The PDK used here is ASAP7 with modified .lib files: the timing, capacitance and power values were changed, while the .lef, .gds and wire RC files are unchanged. All results below are for the modified .lib, and differ from what the original PDK gives.

## src/rtl/sign_conv_pkg.sv

```systemverilog
// sign_conv_pkg: conversion mode encoding and legal data-width range for sign_converter_pipe.
package sign_conv_pkg;
  localparam int WIDTH_MIN = 4;
  localparam int WIDTH_MAX = 32;
  typedef enum logic [1:0] {
    MODE_PASS  = 2'b00,
    MODE_TC2SM = 2'b01,
    MODE_SM2TC = 2'b10,
    MODE_ABS   = 2'b11
  } mode_e;
endpackage

```

## src/rtl/sign_conv_core.sv

```systemverilog
// sign_conv_core: combinational sign conversion (pass, tc->sm, sm->tc, abs) with saturation flag.
module sign_conv_core
  import sign_conv_pkg::*;
#(
  parameter int WIDTH = 8
) (
  input  logic [1:0]       i_mode,
  input  logic [WIDTH-1:0] i_data,
  input  logic             i_sign,
  input  logic             i_min,
  output logic [WIDTH-1:0] o_data,
  output logic             o_ovf
);
  mode_e            w_mode;
  logic [WIDTH-1:0] w_neg;
  logic [WIDTH-1:0] w_mag_neg;
  assign w_mode    = mode_e'(i_mode);
  assign w_neg     = -i_data;
  assign w_mag_neg = -{1'b0, i_data[WIDTH-2:0]};
  // i_min is the lone two's-complement value whose magnitude does not fit
  assign o_ovf     = i_min & (w_mode == MODE_TC2SM | w_mode == MODE_ABS);
  always_comb begin
    o_data = !i_sign                ? i_data :
             w_mode == MODE_TC2SM   ? (i_min ? '1 : {1'b1, w_neg[WIDTH-2:0]}) :
             w_mode == MODE_SM2TC   ? w_mag_neg :
             w_mode == MODE_ABS     ? (i_min ? {1'b0, {(WIDTH-1){1'b1}}} : w_neg) :
                                      i_data;
  end
endmodule

```

## src/rtl/sign_converter_pipe.sv

```systemverilog
// sign_converter_pipe: 2-stage valid/ready sign converter; stage 1 decodes, stage 2 holds result.
// Define SIGN_CONV_OVF_CNT_EN to add the saturating ovf_count output.
module sign_converter_pipe
  import sign_conv_pkg::*;
#(
  parameter int WIDTH     = 8,
  parameter int OVF_CNT_W = 16
) (
  input  logic             clk,
  input  logic             rst_n,
  input  logic             in_valid,
  output logic             in_ready,
  input  logic [1:0]       in_mode,
  input  logic [WIDTH-1:0] in_data,
  output logic             out_valid,
  input  logic             out_ready,
  output logic [WIDTH-1:0] out_data,
  output logic             out_ovf
`ifdef SIGN_CONV_OVF_CNT_EN
  ,
  output logic [OVF_CNT_W-1:0] ovf_count
`endif
);
  if (WIDTH < WIDTH_MIN || WIDTH > WIDTH_MAX || OVF_CNT_W < 1) begin : g_bad_cfg
    $error("sign_converter_pipe: WIDTH or OVF_CNT_W out of range");
  end
  logic             r_s1_valid;
  logic [1:0]       r_s1_mode;
  logic [WIDTH-1:0] r_s1_data;
  logic             r_s1_sign;
  logic             r_s1_min;
  logic             r_s2_valid;
  logic [WIDTH-1:0] r_s2_data;
  logic             r_s2_ovf;
  logic             w_s2_load;
  logic             w_s1_adv;
  logic [WIDTH-1:0] w_res;
  logic             w_ovf;
  assign w_s2_load = !r_s2_valid | out_ready;
  assign w_s1_adv  = r_s1_valid & w_s2_load;
  assign in_ready  = !r_s1_valid | w_s1_adv;
  always_ff @(posedge clk) begin
    if (!rst_n) begin
      r_s1_valid <= 1'b0;
      r_s1_mode  <= '0;
      r_s1_data  <= '0;
      r_s1_sign  <= 1'b0;
      r_s1_min   <= 1'b0;
    end else if (in_ready) begin
      r_s1_valid <= in_valid;
      if (in_valid) begin
        r_s1_mode <= in_mode;
        r_s1_data <= in_data;
        r_s1_sign <= in_data[WIDTH-1];
        r_s1_min  <= in_data == {1'b1, {(WIDTH-1){1'b0}}};
      end
    end
  end
  sign_conv_core #(.WIDTH(WIDTH)) u_core (
    .i_mode (r_s1_mode),
    .i_data (r_s1_data),
    .i_sign (r_s1_sign),
    .i_min  (r_s1_min),
    .o_data (w_res),
    .o_ovf  (w_ovf)
  );
  always_ff @(posedge clk) begin
    if (!rst_n) begin
      r_s2_valid <= 1'b0;
      r_s2_data  <= '0;
      r_s2_ovf   <= 1'b0;
    end else if (w_s2_load) begin
      r_s2_valid <= r_s1_valid;
      if (r_s1_valid) begin
        r_s2_data <= w_res;
        r_s2_ovf  <= w_ovf;
      end
    end
  end
  assign out_valid = r_s2_valid;
  assign out_data  = r_s2_data;
  assign out_ovf   = r_s2_ovf;
`ifdef SIGN_CONV_OVF_CNT_EN
  logic [OVF_CNT_W-1:0] r_ovf_count;
  always_ff @(posedge clk) begin
    if (!rst_n) r_ovf_count <= '0;
    else if (r_s2_valid & out_ready & r_s2_ovf & ~&r_ovf_count) r_ovf_count <= r_ovf_count + 1'b1;
  end
  assign ovf_count = r_ovf_count;
`endif
endmodule

```

## config.mk

```make
export PLATFORM = asap7
export DESIGN_NAME = sign_converter_pipe
export DESIGN_NICKNAME = d
export VERILOG_FILES = /design/src/rtl/sign_conv_pkg.sv /design/src/rtl/sign_conv_core.sv /design/src/rtl/sign_converter_pipe.sv
export SDC_FILE = /design/constraint.sdc
export NUM_CORES = 1
export LEC_CHECK = 0
export BUFFER_PORTS_ARGS = -buffer_cell BUFx4_ASAP7_75t_R
export CAP_MARGIN = 20
export CORE_ASPECT_RATIO = 0.75
export CORE_UTILIZATION = 50
export CORNER = TC
export CTS_CLUSTER_DIAMETER = 5
export DETAILED_ROUTE_END_ITERATION = 6
export GPL_TIMING_DRIVEN = 1
export PLACE_DENSITY = 0.75
export SLEW_MARGIN = 0
export SYNTH_ARGS = -nofsm -noshare
export SYNTH_HDL_FRONTEND = slang
export SYNTH_SLANG_ARGS = --single-unit
export TC_NLDM_LIB_FILES = /design/modified/asap7sc7p5t_AO_RVT_TT_nldm_211120.lib /design/modified/asap7sc7p5t_INVBUF_RVT_TT_nldm_220122.lib /design/modified/asap7sc7p5t_OA_RVT_TT_nldm_211120.lib /design/modified/asap7sc7p5t_SIMPLE_RVT_TT_nldm_211120.lib /design/modified/asap7sc7p5t_SEQ_RVT_TT_nldm_220123.lib
```

## constraint.sdc

```tcl
# times in ps, capacitances in fF
create_clock -name clk -period 232 [get_ports clk]
set_clock_uncertainty 20 [all_clocks]
set_input_delay 23.2 -clock clk [delete_from_list [all_inputs] [get_ports clk]]
set_output_delay 23.2 -clock clk [all_outputs]
set_load 3 [all_outputs]
```

## asap7_excerpts/config.mk

```make
# Some lines of asap7/config.mk
# A value set with ?= is a default, which the design's own settings replace.
export DONT_USE_CELLS          = *x1p*_ASAP7* *xp*_ASAP7*
export DONT_USE_CELLS          += SDF* ICG*
export PLACE_DENSITY ?= 0.60
export MIN_ROUTING_LAYER       ?= M2
export MIN_CLK_ROUTING_LAYER   ?= M4
export MAX_ROUTING_LAYER       ?= M7
```

## asap7_excerpts/tech.lef

```lef
# Some lines of asap7/lef/asap7_tech_1x_201209.lef
LAYER M2
  TYPE ROUTING ;
  DIRECTION HORIZONTAL ;
  WIDTH 0.018 ;
  PITCH 0.045 0.036 ;
END M2
LAYER M3
  TYPE ROUTING ;
  DIRECTION VERTICAL ;
  PITCH 0.036 ;
  WIDTH 0.018 ;
END M3
LAYER M4
  TYPE ROUTING ;
  DIRECTION HORIZONTAL ;
  PITCH 0.048 ;
  WIDTH 0.024 ;
END M4
LAYER M5
  TYPE ROUTING ;
  DIRECTION VERTICAL ;
  PITCH 0.048 ;
  WIDTH 0.024 ;
END M5
LAYER M6
  TYPE ROUTING ;
  DIRECTION HORIZONTAL ;
  PITCH 0.064 ;
  WIDTH 0.032 ;
END M6
LAYER M7
  TYPE ROUTING ;
  DIRECTION VERTICAL ;
  PITCH 0.064 ;
  WIDTH 0.032 ;
  TYPE ROUTING ;
  DIRECTION VERTICAL ;
END M7
# Some lines of asap7/lef/asap7sc7p5t_28_R_1x_220121a.lef
SITE asap7sc7p5t
  CLASS CORE ;
  SIZE 0.054 BY 0.270 ;
END asap7sc7p5t
```

## asap7_excerpts/setRC.tcl

```tcl
# Some lines of asap7/setRC.tcl
# kohm/um and fF/um, for estimates until the routed wires are extracted.
set_layer_rc -layer M2 -resistance 4.62311E-02 -capacitance 1.84542E-01
set_layer_rc -layer M3 -resistance 3.63251E-02 -capacitance 1.53955E-01
set_layer_rc -layer M4 -resistance 2.03083E-02 -capacitance 1.89434E-01
set_layer_rc -layer M5 -resistance 1.93005E-02 -capacitance 1.71593E-01
set_layer_rc -layer M6 -resistance 1.18619E-02 -capacitance 1.76146E-01
set_layer_rc -layer M7 -resistance 1.25311E-02 -capacitance 1.47030E-01
set_wire_rc -signal -resistance 3.23151E-02 -capacitance 1.73323E-01
set_wire_rc -clock -resistance 5.13971E-02 -capacitance 1.44549E-01
```

## asap7_excerpts/modified/cells.lib

```liberty
/* Modified .lib (not the original ASAP7 values) */
/* An excerpt, not the whole library; the values are the modified ones that the flow read. It holds,
   for a selection of cell families, the type with the most total area after synthesis. It also
   covers part of the worst setup path after synthesis. Some of that path's arcs have their delay
   table, with only the index points near the path's slews and loads. Further tables are examples,
   with their first few index points only. Units and nominal conditions, the same in each file, are
   given once. Other cells, attributes and tables are omitted. */
/* /design/modified/asap7sc7p5t_AO_RVT_TT_nldm_211120.lib (modified) */
library (asap7sc7p5t_AO_RVT_TT_nldm_211120) {
  delay_model : table_lookup;
  capacitive_load_unit (1,ff);
  leakage_power_unit : "1pW";
  time_unit : "1ps";
  voltage_unit : "1V";
  input_threshold_pct_fall : 50;
  input_threshold_pct_rise : 50;
  nom_voltage : 0.7;
  output_threshold_pct_fall : 50;
  output_threshold_pct_rise : 50;
  slew_lower_threshold_pct_fall : 10;
  slew_lower_threshold_pct_rise : 10;
  slew_upper_threshold_pct_fall : 90;
  slew_upper_threshold_pct_rise : 90;
  lu_table_template (delay_template_7x7_x1) {
    variable_1 : input_net_transition;
    variable_2 : total_output_net_capacitance;
  }
  cell (AO21x1_ASAP7_75t_R) {
    area : 0.08748;
    leakage_power () {
      value : 175.933;
    }
    pin (Y) {
      direction : output;
      function : "(A1 * A2) + (B)";
      max_capacitance : 46.08;
      timing () {
        related_pin : "A1";
        timing_sense : positive_unate;
        timing_type : combinational;
        cell_rise (delay_template_7x7_x1) {
          index_1 ("5, 10");
          index_2 ("0.72, 1.44, 2.88");
          values ( \
            "11.9482, 14.2934, 18.5547", \
            "12.7422, 15.0862, 19.3436" \
          );
        }
      }
    }
    pin (A1) {
      direction : input;
      capacitance : 0.650549;
    }
    pin (A2) {
      direction : input;
      capacitance : 0.666923;
    }
    pin (B) {
      direction : input;
      capacitance : 0.667762;
    }
  }
}
/* /design/modified/asap7sc7p5t_INVBUF_RVT_TT_nldm_220122.lib (modified) */
library (asap7sc7p5t_INVBUF_RVT_TT_nldm_211120) {
  lu_table_template (delay_template_7x7_x1) {
    variable_1 : input_net_transition;
    variable_2 : total_output_net_capacitance;
  }
  cell (BUFx2_ASAP7_75t_R) {
    area : 0.0729;
    leakage_power () {
      value : 114.598;
    }
    pin (Y) {
      direction : output;
      function : "A";
      max_capacitance : 92.16;
      timing () {
        related_pin : "A";
        timing_sense : positive_unate;
        timing_type : combinational;
        cell_rise (delay_template_7x7_x1) {
          index_1 ("10, 20");
          index_2 ("5.76, 11.52");
          values ( \
            "17.3123, 24.3319", \
            "19.2364, 26.2543" \
          );
        }
      }
    }
    pin (A) {
      direction : input;
      capacitance : 0.710591;
    }
  }
  cell (BUFx3_ASAP7_75t_R) {
    area : 0.08748;
    pin (Y) {
      direction : output;
      function : "A";
      max_capacitance : 92.16;
      timing () {
        related_pin : "A";
        timing_sense : positive_unate;
        timing_type : combinational;
        cell_fall (delay_template_7x7_x1) {
          index_1 ("5, 10, 20");
          index_2 ("5.76, 11.52, 23.04");
          values ( \
            "13.8015, 17.858, 25.5985", \
            "14.8374, 18.9077, 26.6531", \
            "17.0634, 21.0304, 28.7687" \
          );
        }
      }
    }
    pin (A) {
      direction : input;
      capacitance : 0.837355;
    }
  }
  cell (INVx1_ASAP7_75t_R) {
    area : 0.04374;
    leakage_power () {
      value : 76.2266;
    }
    pin (Y) {
      direction : output;
      function : "!A";
      max_capacitance : 46.08;
      timing () {
        related_pin : "A";
        timing_sense : negative_unate;
        timing_type : combinational;
        cell_rise (delay_template_7x7_x1) {
          index_1 ("5, 10");
          index_2 ("0.72, 1.44");
          values ( \
            "4.28243, 6.10158", \
            "5.3936, 7.20186" \
          );
        }
      }
    }
    pin (A) {
      direction : input;
      capacitance : 0.781109;
    }
  }
}
/* /design/modified/asap7sc7p5t_OA_RVT_TT_nldm_211120.lib (modified) */
library (asap7sc7p5t_OA_RVT_TT_nldm_211120) {
  lu_table_template (delay_template_7x7_x1) {
    variable_1 : input_net_transition;
    variable_2 : total_output_net_capacitance;
  }
  power_lut_template (power_template_7x7_x1) {
    variable_1 : input_transition_time;
    variable_2 : total_output_net_capacitance;
  }
  cell (OA211x2_ASAP7_75t_R) {
    area : 0.11664;
    leakage_power () {
      value : 234.5;
    }
    pin (Y) {
      direction : output;
      function : "(A1 * B * C) + (A2 * B * C)";
      max_capacitance : 92.16;
      timing () {
        related_pin : "A1";
        timing_sense : positive_unate;
        timing_type : combinational;
        cell_rise (delay_template_7x7_x1) {
          index_1 ("5, 10, 20");
          index_2 ("1.44, 2.88, 5.76");
          values ( \
            "26.3097, 30.4967, 37.4875", \
            "27.7188, 31.9112, 38.8936", \
            "30.8142, 34.9913, 41.9532" \
          );
        }
      }
      internal_power () {
        related_pin : "C";
        when : "(!A1 * A2 * B)";
        rise_power (power_template_7x7_x1) {
          index_1 ("5, 10");
          index_2 ("1.44, 2.88, 5.76");
          values ( \
            "0.191574, 0.197866, 0.205906", \
            "0.189567, 0.196001, 0.204594" \
          );
        }
      }
    }
    pin (A1) {
      direction : input;
      capacitance : 0.580829;
    }
    pin (A2) {
      direction : input;
      capacitance : 0.615121;
    }
    pin (B) {
      direction : input;
      capacitance : 0.468636;
    }
    pin (C) {
      direction : input;
      capacitance : 0.4813;
    }
  }
}
/* /design/modified/asap7sc7p5t_SIMPLE_RVT_TT_nldm_211120.lib (modified) */
library (asap7sc7p5t_SIMPLE_RVT_TT_nldm_211120) {
  lu_table_template (delay_template_7x7_x1) {
    variable_1 : input_net_transition;
    variable_2 : total_output_net_capacitance;
  }
  power_lut_template (power_template_7x7_x1) {
    variable_1 : input_transition_time;
    variable_2 : total_output_net_capacitance;
  }
  cell (AND2x2_ASAP7_75t_R) {
    area : 0.08748;
    leakage_power () {
      value : 164.765;
    }
    pin (Y) {
      direction : output;
      function : "(A * B)";
      max_capacitance : 92.16;
      timing () {
        related_pin : "A";
        timing_sense : positive_unate;
        timing_type : combinational;
        cell_rise (delay_template_7x7_x1) {
          index_1 ("5, 10, 20");
          index_2 ("1.44, 2.88, 5.76");
          values ( \
            "12.754, 15.1059, 19.192", \
            "13.5491, 15.8938, 19.9956", \
            "15.0643, 17.405, 21.4963" \
          );
        }
      }
    }
    pin (A) {
      direction : input;
      capacitance : 0.536492;
    }
    pin (B) {
      direction : input;
      capacitance : 0.584217;
    }
  }
  cell (NAND2x1_ASAP7_75t_R) {
    area : 0.08748;
    leakage_power () {
      value : 103.096;
    }
    pin (Y) {
      direction : output;
      function : "(!A) + (!B)";
      max_capacitance : 46.08;
      timing () {
        related_pin : "B";
        timing_sense : negative_unate;
        timing_type : combinational;
        cell_rise (delay_template_7x7_x1) {
          index_1 ("10, 20");
          index_2 ("0.72, 1.44, 2.88");
          values ( \
            "7.1134, 9.21802, 13.3296", \
            "9.31588, 11.7459, 15.856" \
          );
        }
      }
      internal_power () {
        related_pin : "B";
        rise_power (power_template_7x7_x1) {
          index_1 ("5, 10, 20");
          index_2 ("0.72, 1.44, 2.88");
          values ( \
            "0.182261, 0.189512, 0.195384", \
            "0.175091, 0.180771, 0.187342", \
            "0.167998, 0.17232, 0.178867" \
          );
        }
      }
    }
    pin (A) {
      direction : input;
      capacitance : 1.00008;
    }
    pin (B) {
      direction : input;
      capacitance : 1.00023;
    }
  }
  cell (NOR2x2_ASAP7_75t_R) {
    area : 0.1458;
    leakage_power () {
      value : 195.31;
    }
    pin (Y) {
      direction : output;
      function : "(!A * !B)";
      max_capacitance : 92.16;
      timing () {
        related_pin : "A";
        timing_sense : negative_unate;
        timing_type : combinational;
        cell_rise (delay_template_7x7_x1) {
          index_1 ("5, 10, 20");
          index_2 ("1.44, 2.88");
          values ( \
            "9.70747, 12.6848", \
            "11.2599, 14.2564", \
            "13.7086, 17.0556" \
          );
        }
      }
    }
    pin (A) {
      direction : input;
      capacitance : 1.98871;
    }
    pin (B) {
      direction : input;
      capacitance : 2.11235;
    }
  }
  cell (OR3x1_ASAP7_75t_R) {
    area : 0.08748;
    leakage_power () {
      value : 75.0777;
    }
    pin (Y) {
      direction : output;
      function : "(A) + (B) + (C)";
      max_capacitance : 46.08;
      timing () {
        related_pin : "B";
        timing_sense : positive_unate;
        timing_type : combinational;
        cell_fall (delay_template_7x7_x1) {
          index_1 ("40, 80");
          index_2 ("0.72, 1.44");
          values ( \
            "28.3571, 31.2618", \
            "33.7529, 36.8058" \
          );
        }
      }
    }
    pin (A) {
      direction : input;
      capacitance : 0.585594;
    }
    pin (B) {
      direction : input;
      capacitance : 0.547531;
    }
    pin (C) {
      direction : input;
      capacitance : 0.547815;
    }
  }
  cell (XNOR2x2_ASAP7_75t_R) {
    area : 0.16038;
    leakage_power () {
      value : 288.575;
    }
    pin (Y) {
      direction : output;
      function : "(A * B) + (!A * !B)";
      max_capacitance : 92.16;
      timing () {
        related_pin : "A";
        timing_sense : positive_unate;
        timing_type : combinational;
        when : "B";
        cell_rise (delay_template_7x7_x1) {
          index_1 ("5, 10, 20");
          index_2 ("1.44, 2.88");
          values ( \
            "12.5127, 14.6244", \
            "13.1724, 15.2839", \
            "14.457, 16.5614" \
          );
        }
      }
    }
    pin (A) {
      direction : input;
      capacitance : 1.22555;
    }
    pin (B) {
      direction : input;
      capacitance : 1.18484;
    }
  }
}
/* /design/modified/asap7sc7p5t_SEQ_RVT_TT_nldm_220123.lib (modified) */
library (asap7sc7p5t_SEQ_RVT_TT_nldm_220123) {
  lu_table_template (delay_template_7x7) {
    variable_1 : input_net_transition;
    variable_2 : total_output_net_capacitance;
  }
  power_lut_template (passive_power_template_7x1) {
    variable_1 : input_transition_time;
  }
  cell (DFFHQNx1_ASAP7_75t_R) {
    area : 0.2916;
    leakage_power () {
      value : 277.982;
    }
    pin (QN) {
      direction : output;
      function : "IQN";
      max_capacitance : 46.08;
      timing () {
        related_pin : "CLK";
        timing_sense : non_unate;
        timing_type : rising_edge;
        cell_fall (delay_template_7x7) {
          index_1 ("5, 10");
          index_2 ("2.88, 5.76, 11.52");
          values ( \
            "60.7132, 73.5123, 94.7629", \
            "62.5036, 75.3031, 96.5484" \
          );
        }
      }
    }
    pin (CLK) {
      direction : input;
      capacitance : 0.636146;
      internal_power () {
        when : "(!D * !QN)";
        fall_power (passive_power_template_7x1) {
          index_1 ("5, 10, 20");
          values ( \
            "0.436116, 0.433508, 0.429025" \
          );
        }
      }
    }
    pin (D) {
      direction : input;
      capacitance : 0.748821;
    }
    ff (IQN,IQNN) {
      clocked_on : "CLK";
      next_state : "!D";
    }
  }
}
```

The following results are with the modified .lib, not the original.
# --- Use of the excerpt's cells after synthesis ---
synth_cell_usage:
  columns: ["cell_type", "count", "area_um2"]
  rows:
  - ["DFFHQNx1", 22, 6.415]
  - ["OA211x2", 14, 1.633]
  - ["NAND2x1", 12, 1.050]
  - ["INVx1", 16, 0.700]
  - ["AO21x1", 7, 0.612]
  - ["OR3x1", 5, 0.437]
  - ["XNOR2x2", 2, 0.321]
  - ["NOR2x2", 2, 0.292]
  - ["AND2x2", 3, 0.262]
  - ["BUFx2", 3, 0.219]
  - ["BUFx3", 2, 0.175]
  - ["types not in the excerpt (14)", 35, 3.849]
  - ["all cells", 123, 15.965]

# --- Slew, load and delay along the worst setup path after synthesis ---
# No wires, ideal clock.
synth_path_start:
  path_kind: "register to register"
  launch_clock_arrival_ps: 0.0
synth_path_arcs:
  columns: ["cell_type", "pins", "edge_in_out", "in_slew_ps", "load_cap_fF", "cell_delay_ps", "out_arrival_ps"]
  rows:
  - ["DFFHQNx1", "CLK->QN", "rise->fall", 0.0, 4.95, 68.1, 68.1]
  - ["OR3x1", "B->Y", "fall->fall", 49.5, 0.84, 30.1, 98.2]
  - ["BUFx3", "A->Y", "fall->fall", 10.9, 6.11, 15.3, 113.5]
  - ["NAND2x1", "B->Y", "fall->rise", 11.1, 1.84, 10.7, 124.2]
  - ["BUFx2", "A->Y", "rise->rise", 15.9, 6.11, 18.9, 143.0]
  - ["OA211x2", "A1->Y", "rise->rise", 18.6, 0.75, 28.4, 171.4]
synth_path_end:
  t_arrival_ps: 171.4
  required_ps: 191.1
  path_slack_ps: 19.7

The following results are with the modified .lib, not the original.
==> run metrics <==
status=finished, final reports clean; Clock Tree Buf Depth=2; DRC Markers=0; Synth area leaders=DFFHQNx1, OA211x2, OA21x2; largest net degree at the start of global routing=25; hold crit path type=in2reg; reg-to-reg slack, setup=10 ps; Tcrit/Tclk final=0.9573; setup bufs post-CTS=0; first-pass GRT wire length=504 um; Total GRT Usage=0.06507; Synth top cells by count=DFFHQNx1, INVx1, OA211x2; Ant. Diodes=0; CTS tree=built; die area=58.76 um2; CTS Sinks=22; relative slew slack=0.8172; Final ANT Viol Nets=0; max frequency=4503 MHz; Post-Place Setup Slack=14.56 ps; Routed M2 length=123 um; Vias per Instance=6.174; Worst EP required=242 ps; Ports=25; number of port buffers=24; DR pass1 iterations=4; num rows=17; fin nets=182; DR WL M4=31 um; sequential-to-total area share from yosys stat=0.4018; drt total wl=292 um; Final Hold Viols=0; Placer Congestion=0.4760; CP most frequent cell=NOR2x2; Clock Latency Late Sink=33 ps; crit path DAT=232 ps; H-Tree Depth=1; fraction of layout cells with a size suffix above 1=0.5269; PwrDens=10460 nW/um2; crit path kind=reg2reg; Cell Chain, Critical Path=NOR2x2 -> NOR2x2 -> OA211x2 -> AO32x1; Worst IR Drop VDD=3785 uV; Die Height=6.893 um; Pleak=21.40 nW; Crit path largest cell delay=72 ps; total gr overflow=0; beginning of the worst hold path=out_ready; final slew viol count=0; Worst Reg2Reg Path Length in Cells=4; Synth Warn #=1; initial core utilization=0.5368; vias in the first global route=1166; FF+latch count, synth=22; clk slew on worst S/H paths=32 ps; hold endpoint=out_valid$_SDFFE_PN0P_; reg-to-reg critical path endpoint=out_data[6]$_SDFFE_PN0P_; critical path peak fanout=10; Final Setup Violations=0; Top delay family on crit path=flip-flops; Syn Inst Count=123; via count=1241; Max Cap Viol=0; Worst Max-Slew Pin Slew=58.50 ps; Crit. End Element=flop; setup ws final=9.907 ps; minimum clock period=222.1 ps; top cell type's share of synthesized area=0.4018; DP HPWL=219.2 um; CTS Root Cell=BUFx2; uppermost layer routed=M5; Buffers & Inverters on Critical Path=0; Setup TNS=0 ps; M3 Wirelength=131 um; area delta synth->final=30.59%; Hold Crit Depth=3; RSZ-0062 raised after global routing=no; RR Startpoint=out_valid$_SDFFE_PN0P_; top-count cell post-synth=DFFHQNx1; Synth Net Count=137; largest area contributor in the netlist=DFFHQNx1; cts bufs inserted=3; First DRT Iteration DRCs=25; DR WL/cell=1.453 um; syn avg cell area=0.1298 um2; Main synth FF type=DFFHQNx1; slowest CP cell=DFFHQNx1; Placed Area=19.54 um2; Netlist Area Pre-Place=15.97 um2; Final Cell Area=20.85 um2; die width=8.524 um; Setup crit start kind=flop; Core ar.=29.74 um2; library cells used by synthesis=25; Async S/R FF share, synth=0
flip-flops by register name, indices dropped and copies added, names as in the netlist:
name	count
r_s1_mode	2
r_s1_valid	1
out_ovf	1
out_data	8
out_valid	1
r_s1_min	1
r_s1_data	8
where the power goes:
group	switching [mW]	internal (mW)	leakage (nW)
logic	0.0311	0.0326	15.1
clock network	0.0457	0.0112	0.286
registers	0.00612	0.0913	6.00
total	0.0829	0.135	21.4
cells in the final DEF (no fill, tap or decap), drive strengths merged:
master  Yosys  final
AND2        3      3
AND3        2      2
AND4        1      1
AND5        2      2
AO21        7      7
AO32        2      2
BUF         6     49
DFFHQN     22     22
INV        16     17
NAND2      12     12
NAND3       1      1
NOR2        5      5
OA21       12     12
OA211      14     14
OAI21       3      3
OR2         3      3
OR3         5      5
OR4         2      2
OR5         1      1
XNOR2       2      2
XOR2        2      2
worst max path at each step:
stage                     slack (ps)                     from                       end  cells after the start
after global routing               6   out_valid$_SDFFE_PN0P_  out_data[6]$_SDFFE_PN0P_                      4
after global placement            17   out_valid$_SDFFE_PN0P_  out_data[3]$_SDFFE_PN0P_                      4
after floorplan                   20  r_s1_valid$_SDFFE_PN0P_     r_s1_min$_SDFFE_PN0P_                      5
after detailed placement          15   out_valid$_SDFFE_PN0P_  out_data[3]$_SDFFE_PN0P_                      4
after CTS                         11   out_valid$_SDFFE_PN0P_  out_data[6]$_SDFFE_PN0P_                      4
final                             10   out_valid$_SDFFE_PN0P_  out_data[6]$_SDFFE_PN0P_                      4
area by class of cell:
cell class / instances / area, um2
Fill cell: 157 / 8.894
Clock buffer: 3 / 0.2187
Clock inverter: 1 / 0.07290
Timing Repair Buffer: 46 / 4.170
Sequential cell: 22 / 6.415
Inverter: 16 / 0.6998
Tap cell: 34 / 0.9914
Multi-Input combinational cell: 79 / 8.281
routing by layer:
layer | global-route usage | vias to the layer above
M2 | 0.1470 | 644
M6 | 0 | 0
M1 | - | 513
M7 | 0 | -
M3 | 0.1214 | 73
M5 | 0.01380 | 0
M4 | 0.03742 | 11
worst min-delay path: cells and delay by family:
kind | cells | cell delay (ps)
AO/OA/AOI/OAI | 1 | 26
AND/OR/NAND/NOR | 1 | 11
buffers and inverters | 1 | 13
timing repair:
item                      in CTS  in global routing
hold buffers                  14                  0
gates resized for setup        0                  0
hold endpoints to repair      14                  0
metrics by stage:
step	util	std cells	hold WS [ps]	power (mW)
floorplan	-	123	14.49	0.1449
global placement	0.6569	183	31.45	0.1604
detailed placement	0.6569	183	31.50	0.1612
CTS	0.7010	201	2.630	0.2183
global route	0.7010	201	1.934	0.2248
finish	0.7010	201	2.032	0.2181
cells by family after synthesis:
family,Yosys count,share of synthesized area
AO/OA/AOI/OAI,38,0.2539
XOR/XNOR,4,0.04018
buffers and inverters,22,0.07945
flip-flops,22,0.4018
AND/OR/NAND/NOR,37,0.2247
(Power assumes the default switching activity.)
